<file path="config.mk">
export PLATFORM = asap7
export DESIGN_NAME = fifo_rd_stream
export DESIGN_NICKNAME = d
export VERILOG_FILES = /design/src/rtl/fifo_rd_stream.sv
export SDC_FILE = /design/constraint.sdc
export NUM_CORES = 1
export LEC_CHECK = 0
export BUFFER_PORTS_ARGS = -buffer_cell BUFx2_ASAP7_75t_R
export CORE_MARGIN = 0.5
export CORE_UTILIZATION = 55
export CORNER = TC
export DETAILED_ROUTE_END_ITERATION = 16
export PLACE_DENSITY = 0.81
export SYNTH_ARGS = -nofsm -noshare
export SYNTH_HDL_FRONTEND = slang
export SYNTH_SLANG_ARGS = --single-unit
</file>
<file path="constraint.sdc">
# times in ps, capacitances in fF
create_clock -name rclk -period 340 [get_ports rclk]
set_input_delay 51 -clock rclk [delete_from_list [all_inputs] [get_ports rclk]]
set_output_delay 51 -clock rclk [all_outputs]
set_load 0.5 [all_outputs]
</file>
<file path="src/rtl/fifo_rd_stream.sv">
// rtl/fifo_rd_stream.sv - drains a counted burst from a FIFO read port onto a ready/valid stream
module fifo_rd_stream #(
    parameter int DATA_WIDTH = 8,
    parameter int ADDR_WIDTH = 6,
    localparam int LW        = ADDR_WIDTH + 1
) (
    input  logic                  rclk,
    input  logic                  rrst_n,
    input  logic                  start,
    input  logic [LW-1:0]         burst_len,
    input  logic                  rempty,
    input  logic [DATA_WIDTH-1:0] rdata,
    output logic                  rinc,
    output logic                  m_valid,
    output logic [DATA_WIDTH-1:0] m_data,
    input  logic                  m_ready,
    output logic                  busy,
    output logic                  done,
    output logic [LW-1:0]         xfer_count
);

    typedef enum logic [1:0] {
        IDLE  = 2'd0,
        BURST = 2'd1,
        DRAIN = 2'd2
    } state_t;

    state_t                state_q, state_d;
    logic [LW-1:0]         remaining_q, remaining_d;
    logic [LW-1:0]         xfer_count_q, xfer_count_d;
    logic [LW-1:0]         len_q, len_d;
    logic                  m_valid_q, m_valid_d;
    logic [DATA_WIDTH-1:0] m_data_q, m_data_d;
    logic                  done_q, done_d;
    logic                  rinc_c;
    logic                  accept;

    // Pop only when a word is still owed and the output register is free or being emptied this cycle
    always_comb begin
        rinc_c = rrst_n && (state_q == BURST) && (remaining_q != '0) && !rempty
                 && (!m_valid_q || m_ready);
        accept = m_valid_q && m_ready;
    end

    // Next-state and datapath: output register load/clear, word counters, burst sequencing
    always_comb begin
        state_d      = state_q;
        remaining_d  = remaining_q;
        xfer_count_d = xfer_count_q;
        len_d        = len_q;
        m_valid_d    = m_valid_q;
        m_data_d     = m_data_q;
        done_d       = 1'b0;

        if (accept && (xfer_count_q < len_q)) begin
            xfer_count_d = xfer_count_q + LW'(1);
        end

        if (rinc_c) begin
            m_data_d    = rdata;
            m_valid_d   = 1'b1;
            remaining_d = remaining_q - LW'(1);
        end else if (accept) begin
            m_valid_d = 1'b0;
        end

        case (state_q)
            IDLE: begin
                if (start) begin
                    xfer_count_d = '0;
                    len_d        = burst_len;
                    if (burst_len != '0) begin
                        state_d     = BURST;
                        remaining_d = burst_len;
                    end else begin
                        done_d = 1'b1;
                    end
                end
            end
            BURST: begin
                // Last word popped: wait in DRAIN unless nothing is left in the output register
                if (remaining_d == '0) begin
                    if (m_valid_d) begin
                        state_d = DRAIN;
                    end else begin
                        state_d = IDLE;
                        done_d  = 1'b1;
                    end
                end
            end
            DRAIN: begin
                if (accept) begin
                    state_d = IDLE;
                    done_d  = 1'b1;
                end
            end
            default: state_d = IDLE;
        endcase
    end

    // State register with synchronous active-low reset; reset discards any held word
    always_ff @(posedge rclk) begin
        if (!rrst_n) begin
            state_q      <= IDLE;
            remaining_q  <= '0;
            xfer_count_q <= '0;
            len_q        <= '0;
            m_valid_q    <= 1'b0;
            m_data_q     <= '0;
            done_q       <= 1'b0;
        end else begin
            state_q      <= state_d;
            remaining_q  <= remaining_d;
            xfer_count_q <= xfer_count_d;
            len_q        <= len_d;
            m_valid_q    <= m_valid_d;
            m_data_q     <= m_data_d;
            done_q       <= done_d;
        end
    end

    assign rinc       = rinc_c;
    assign m_valid    = m_valid_q;
    assign m_data     = m_data_q;
    assign busy       = (state_q != IDLE);
    assign done       = done_q;
    assign xfer_count = xfer_count_q;

endmodule

</file>
==> results of run 1 <==
[cells by family (layout without fill, tap and decap cells)]
family,after synthesis,after routing,share of synthesized area
XOR/XNOR,6,6,0.0389
flip-flops,33,33,0.378
buffers and inverters,41,88,0.0927
AO/OA/AOI/OAI,61,61,0.267
AND/OR/NAND/NOR,55,55,0.224
[path summary, 6_finish.rpt]
path	start	to	slack, ps	cells after the start
max	remaining_q[3]$_SDFF_PN0_	rinc	17	6
min	burst_len[1]	remaining_q[1]$_SDFF_PN0_	22	2
max reg2reg	remaining_q[3]$_SDFF_PN0_	state_q[1]$_SDFFE_PN0P_	28	7
min reg2reg	len_q[4]$_SDFFE_PN0P_	len_q[4]$_SDFFE_PN0P_	68	2
[layout make-up]
cell class                      count  share of cell area
Tap cell                           50              0.0472
Clock buffer                        8              0.0392
Multi-Input combinational cell    122               0.436
Sequential cell                    33               0.311
Timing Repair Buffer               49               0.121
Inverter                           31              0.0453
[registers in the layout (all words and copies together), names as in the netlist]
| register | count |
|---|---|
| done | 1 |
| m_valid | 1 |
| state_q | 2 |
| remaining_q | 7 |
| m_data | 8 |
| xfer_count | 7 |
| len_q | 7 |
[synth_stat cells, types with 2 or more instances]
master | n | area share
AND5x2 | 3 | 0.034
XNOR2x2 | 2 | 0.013
BUFx2 | 6 | 0.017
INVx1 | 28 | 0.048
OR2x2 | 7 | 0.024
OR4x1 | 5 | 0.020
DFFHQNx1 | 33 | 0.38
AND2x2 | 6 | 0.021
OAI21x1 | 9 | 0.041
AND4x1 | 4 | 0.016
AOI21x1 | 4 | 0.018
NOR2x1 | 5 | 0.017
AO32x1 | 4 | 0.018
INVx2 | 3 | 0.0069
AO22x1 | 2 | 0.010
BUFx6f | 3 | 0.017
XOR2x2 | 2 | 0.013
OA211x2 | 21 | 0.096
AND3x1 | 6 | 0.021
AO21x1 | 14 | 0.048
OR3x1 | 7 | 0.024
OA21x2 | 4 | 0.016
NAND2x2 | 2 | 0.011
NAND2x1 | 9 | 0.031
[power by group]
part / total [mW] / internal (mW) / switching [mW]
clock: 0.110 / 0.0685 / 0.0411
sequential: 0.127 / 0.123 / 0.00438
combinational: 0.0564 / 0.0283 / 0.0281
[layout by cell type, fill, tap and decap left out, drive strengths merged]
cell type,synthesis,routed
AND2,6,6
AND3,6,6
AND4,4,4
AND5,4,4
AO21,14,14
AO22,2,2
AO221,1,1
AO32,4,4
AOI21,4,4
BUF,10,57
DFFHQN,33,33
INV,31,31
NAND2,11,11
NOR2,5,5
OA21,4,4
OA211,21,21
OA222,1,1
OAI21,9,9
OAI22,1,1
OR2,7,7
OR3,7,7
OR4,5,5
XNOR2,3,3
XOR2,3,3
[metal layers]
layer / global-route usage / up-vias / wire length, um / part of all wire
M4: 0.0267 / 34 / 38 / 0.084
M7: 0 / - / 0 / 0
M6: 0 / 0 / 0 / 0
M2: 0.219 / 1013 / 165 / 0.37
M1: - / 776 / - / -
M5: 0.0471 / 0 / 18 / 0.040
M3: 0.200 / 113 / 229 / 0.51
[metrics by stage]
| stage | hold slack (ps) | power, mW | utilization | instances | cell area, um^2 |
|---|---|---|---|---|---|
| 6_report | 21.8 | 0.293 | 0.678 | 293 | 30.9 |
| 3_3_place_gp | 68.8 | 0.188 | 0.652 | 285 | 29.7 |
| 2_1_floorplan | 61.4 | 0.178 | - | 196 | 25.5 |
| 3_5_place_dp | 69.2 | 0.189 | 0.652 | 285 | 29.7 |
| 5_1_grt | 18.0 | 0.301 | 0.678 | 293 | 30.9 |
| 4_1_cts | 21.0 | 0.294 | 0.678 | 293 | 30.9 |
[worst register-to-register path: stages (launching register included)]
cell      delay (ps)
DFFHQNx1          69
AND5x2            46
NAND2x2           22
AND5x2            45
XOR2x1            27
AND4x1            39
AND4x1            33
OA21x2            21
==> results.txt, run 1 <==
----------------------------------------------------
[Timing]
  Fmax achieved ... about 3.1 GHz
  Total negative setup slack ... 0 ps
  Final period demand of the worst path ... roughly 320 ps
  Final WS setup ... about 17 ps
  Final setup violation count ... 0
  Final Hold Vio Count ... 0
  Normalized max-slew margin ... 0.669
  Number of max-slew violations in the final report ... 0
  Fin crit share ... 0.950
  Setup repair after global routing missed its margin ... false
  Worst-case clock skew ... between 4 and 5 ps
  Transition time of the tightest slew-check pin ... between 100 and 150 ps

[Floorplan]
  Initial Utilization ... 0.559
  Die Span Y ... just under 8 um
  Number of top-level pins ... 39
  Die Footprint ... 60.9 um^2
  Die X ... about 7.8 um
  Total number of placement rows ... 25
  Floorplan Core Area ... 45.6 um^2

[Layout]
  Fin nets ... roughly 260
  Fraction of final layout cells sized beyond drive strength 1 ... 0.444
  Area occupied by multi-input gates ... approximately 13 um^2
  Relative area change from synthesis to final layout ... 21.4%
  FF/Latch Area ... 9.62 um^2
  Fill cell count ... between 200 and 250
  Inserted Diodes ... 0

[Clock network]
  Number of buffers inserted for hold repair after clock tree synthesis ... 0
  Skew-Pair Late Insertion Delay ... 53 ps
  Clock transition at the register clock pins on the worst setup and hold paths after CTS ... 32 ps
  Clock Path Buffers ... 2
  Post-CTS Setup Inserts ... 0
  Clock tree from TritonCTS ... done
  CTS resizes ... 0
  Num Clock Sinks ... 33
  Root cell of the clock tree ... BUFx2
  TritonCTS Buffers ... 5
  CTS H-tree depth ... 2

[Worst setup path]
  Top Family by Delay on Critical Path ... simple AND/OR/NAND/NOR gates
  CP peak stage delay ... approximately 70 ps
  Cell with the biggest individual delay on the critical path ... DFFHQNx1
  Endpoint arrival time on the critical path ... approximately 270 ps
  Critical setup path kind ... reg2out
  Startpoint kind of the worst setup timing path ... flip-flop
  Cell breakdown of the critical path ... AND5x2 > NAND2x2 > NAND2x2 > BUFx3 > INVx2 > BUFx2
  CP endpoint kind ... output pin
  Crit path buf inv count ... 3
  WP data required ... ~290 ps
  Critical-path maximum fanout ... 9
  Most used cell along the critical path ... NAND2x2

[Routing]
  Post-DR vias/cell ... roughly 6.6
  DRC ... 0
  Total via count after detailed routing ... slightly below 2k
  Total routed wirelength ... 452 um
  Number of detailed-routing iterations run before antenna repair ... 2
  DR WL/cell ... 1.54 um
  Detailed router's first-iteration violation count ... ~60
  Antenna Violating Nets Remaining ... 0

[Place]
  HPWL reported at the end of detailed placement ... 354 um
  Post-Place Setup Slack ... between 10 and 15 ps
  Final weighted congestion in routability-driven placement ... 0.488
  Number of input and output port buffers inserted ... 38

[Hold path]
  Path class of the lowest-slack min-delay path ... in2reg

[Synth]
  Number of unique standard cell types used by synthesis ... 31
  Ys async rst share ... 0
  Synthesized flop and latch total ... 33
  Part of the Yosys area used for sequential elements ... 0.378
  Synthesized netlist net count ... roughly 220
  Netlist Area Pre-Place ... approximately 25 um^2
  Dominant register cell in the synthesized netlist ... DFFHQNx1
  Mean post-synth cell area ... around 0.13 um^2
  Number of synthesis warnings ... 1
  Number of cells produced by synthesis ... approximately 200

[Pwr]
  PwrDens ... around 9500 nW/um^2
  Worst VDD drop ... between 2 and 3 mV
  Leakage Power ... 28.7 nW

[Global routing]
  Sum of overflow across all layers after global routing ... 0
  Via count of the first global-routing pass ... approximately 1.8k
  Largest net degree at the start of global routing ... 17
  Global routing usage summed across all routing layers ... 0.101
  First-pass GRT wire length ... between 700 and 800 um

[Flow run]
  Max-cap viol count ... 0

[Outcome]
  Status ... completed

----------------------------------------------------
(Power assumes the default switching activity.)
==> run 2, diff against run 1 <==
--- a/config.mk
+++ b/config.mk
@@ -7,10 +7,10 @@
 export LEC_CHECK = 0
 export BUFFER_PORTS_ARGS = -buffer_cell BUFx2_ASAP7_75t_R
 export CORE_MARGIN = 0.5
-export CORE_UTILIZATION = 55
+export CORE_UTILIZATION = 50
 export CORNER = TC
 export DETAILED_ROUTE_END_ITERATION = 16
-export PLACE_DENSITY = 0.81
+export PLACE_DENSITY = 0.77
 export SYNTH_ARGS = -nofsm -noshare
 export SYNTH_HDL_FRONTEND = slang
 export SYNTH_SLANG_ARGS = --single-unit
==> constraint.sdc (replaced) <==
# times in ps, capacitances in fF
create_clock -name rclk -period 270 [get_ports rclk]
set_input_delay 40.5 -clock rclk [delete_from_list [all_inputs] [get_ports rclk]]
set_output_delay 40.5 -clock rclk [all_outputs]
set_load 0.5 [all_outputs]
==> run 2 against run 1 <==
Clock power fell by 12%. Worst setup slack got worse by 40 ps. The flow now finishes with violations (setup timing). Core utilization fell by 1.6 points. Critical endpoint is now state_q[1]$_SDFFE_PN0P_. Routed wire length rose by 9.7%. Cell area rose by 6.4%.
==> results.txt, run 2 (synthesized netlist as in run 1, its figures left out) <==
----------------------------------------------------
[Layout]
  Most common cell after layout, fill and taps aside ... BUFx2
  Fraction of final layout cells sized beyond drive strength 1 ... 0.506 (+0.0611)
  FF/Latch Area ... 9.64 um^2 (+0.15%)
  Fill cell count ... 288 (+16%)
  Inserted Diodes ... 0 (unchanged)
  Commonest cells after routing, fill and taps aside ... BUFx2, BUFx3, DFFHQNx1
  Flip-flop count of the largest register after layout ... 8 (unchanged)
  Area occupied by multi-input gates ... 13.5 um^2 (unchanged)
  Fin nets ... 288 (+9.9%)
  Relative area change from synthesis to final layout ... 29.1%

[Worst setup path]
  Register-to-register setup slack ... -23 ps (-51 ps)
  CP endpoint kind ... flip-flop
  Crit path buf inv count ... 0 (-3)
  Cell breakdown of the critical path ... AND5x2 > NAND2x2 > AND5x2 > XOR2x1 > AND4x1 > AND4x1 > OA21x2
  Startpoint kind of the worst setup timing path ... flip-flop
  Top Family by Delay on Critical Path ... simple AND/OR/NAND/NOR gates
  Critical setup path kind ... reg2reg
  CP peak stage delay ... 67 ps (-3 ps)
  Critical-path maximum fanout ... 4 (-5)
  Depth of the worst register-to-register path ... 7 (unchanged)
  Crit path depth ... 7 (+1)
  Endpoint arrival time on the critical path ... 333 ps (+61 ps)
  Cell with the biggest individual delay on the critical path ... DFFHQNx2
  WP data required ... 310 ps (+21 ps)

[Place]
  HPWL reported at the end of detailed placement ... 387 um (+9.4%)
  Final weighted congestion in routability-driven placement ... 0.553 (+13%)
  Number of input and output port buffers inserted ... 38 (unchanged)

[Clock network]
  Root cell of the clock tree ... BUFx2
  Clock tree from TritonCTS ... done
  CTS H-tree depth ... 2 (unchanged)
  Clock transition at the register clock pins on the worst setup and hold paths after CTS ... 34 ps (+2 ps)
  Num Clock Sinks ... 33 (unchanged)
  TritonCTS Buffers ... 5 (unchanged)
  Clock Path Buffers ... 2 (unchanged)
  Skew-Pair Late Insertion Delay ... 52 ps (about the same)

[Timing]
  Fmax achieved ... approximately 3.4 GHz
  Final period demand of the worst path ... 293 ps
  Transition time of the tightest slew-check pin ... 52.6 ps (-53.4 ps)
  Setup repair after global routing missed its margin ... true
  Final setup violation count ... 4 (+4)
  Final Hold Vio Count ... 0 (unchanged)
  Worst-case clock skew ... 5.19 ps (+0.732 ps)
  Total negative setup slack ... -62.0 ps (-62.0 ps)
  Fin crit share ... 1.09
  Final WS setup ... -23.4 ps (-40.4 ps)
  Normalized max-slew margin ... 0.836 (+0.167)
  Number of max-slew violations in the final report ... 0 (unchanged)

[Global routing]
  Sum of overflow across all layers after global routing ... 0 (unchanged)
  Global routing usage summed across all routing layers ... 0.0971 (-0.00376)
  First-pass GRT wire length ... 820 um (+9.3%)
  Largest net degree at the start of global routing ... 27 (+10)
  Via count of the first global-routing pass ... 1923 (+4.4%)

[Routing]
  Post-DR vias/cell ... 6.33 (-4.2%)
  DRC ... 0 (unchanged)
  Detailed router's first-iteration violation count ... 61 (unchanged)
  Total routed wirelength ... 496 um (+9.7%)
  DR WL/cell ... 1.55 um (+0.16%)
  Total via count after detailed routing ... 2032 (+5.0%)
  Antenna Violating Nets Remaining ... 0 (unchanged)
  Number of detailed-routing iterations run before antenna repair ... 2 (unchanged)

[Outcome]
  Violated checks ... setup timing
  Status ... complete, but fails checks

[Pwr]
  Worst VDD drop ... 2.33 mV (-16%)
  Leakage Power ... 32.5 nW (+13%)
  Post-layout total power ... 339 uW (+16%)
  PwrDens ... 10300 nW/um^2 (+8.7%)

[Floorplan]
  Die Span Y ... 8.14 um (+4.3%)
  Die Footprint ... 66.2 um^2 (+8.7%)
  Number of top-level pins ... 39 (unchanged)
  Floorplan Core Area ... 49.7 um^2 (+9.0%)
  Initial Utilization ... 0.513 (-0.0461)
  Total number of placement rows ... 26 (+4.0%)
  Die X ... 8.14 um (+4.3%)

[Hold path]
  Path class of the lowest-slack min-delay path ... in2reg
  Number of cells on the worst hold path ... 2 (unchanged)

[Flow run]
  Max-cap viol count ... 0 (unchanged)

----------------------------------------------------
run 2: worst paths after layout:
| path | startpoint | endpoint |
|---|---|---|
| max | remaining_q[0]$_SDFF_PN0_ | state_q[1]$_SDFFE_PN0P_ |
| min | burst_len[6] | remaining_q[6]$_SDFF_PN0_ |
| max reg2reg | remaining_q[0]$_SDFF_PN0_ | state_q[1]$_SDFFE_PN0P_ |
| min reg2reg | len_q[4]$_SDFFE_PN0P_ | len_q[4]$_SDFFE_PN0P_ |
run 2: timing repair:
action,CTS,global route
setup buffers,3,1
pin swaps,8,3
hold buffers,0,0
gates resized for setup,2,0
endpoints found under the setup margin,5,6
run 2: stage by stage:
stage	cells	setup slack, ps	util	hold WS (ps)	instance area (um^2)
final	321	-23.4	0.662	9.80	32.9
after global routing	321	-28.6	0.662	7.36	32.9
after CTS	320	-22.7	0.660	9.21	32.8
after detailed placement	309	-28.4	0.638	69.4	31.7
after global placement	309	-24.7	0.638	68.9	31.7
after floorplan	196	-40.1	-	50.9	25.5
run 2: routing by layer:
| metal | up-vias | wire length, um | share of wire | global-route usage |
|---|---|---|---|---|
| M3 | 125 | 245 | 0.49 | 0.188 |
| M5 | 0 | 16 | 0.032 | 0.0286 |
| M7 | - | 0 | 0 | 0 |
| M2 | 1049 | 191 | 0.39 | 0.225 |
| M6 | 0 | 0 | 0 | 0 |
| M1 | 828 | - | - | - |
| M4 | 30 | 42 | 0.085 | 0.0305 |
run 2: power breakdown:
part           total (mW)  leakage (nW)  switching, mW  internal [mW]
clock network      0.0972         0.921         0.0496         0.0477
registers           0.160          7.39        0.00472          0.155
logic              0.0824          24.2         0.0388         0.0436
run 2: layout make-up:
type	instances	share of cell area
Inverter	31	0.0430
Clock buffer	8	0.0244
Multi-Input combinational cell	122	0.410
Tap cell	52	0.0461
Timing Repair Buffer	75	0.183
Sequential cell	33	0.293
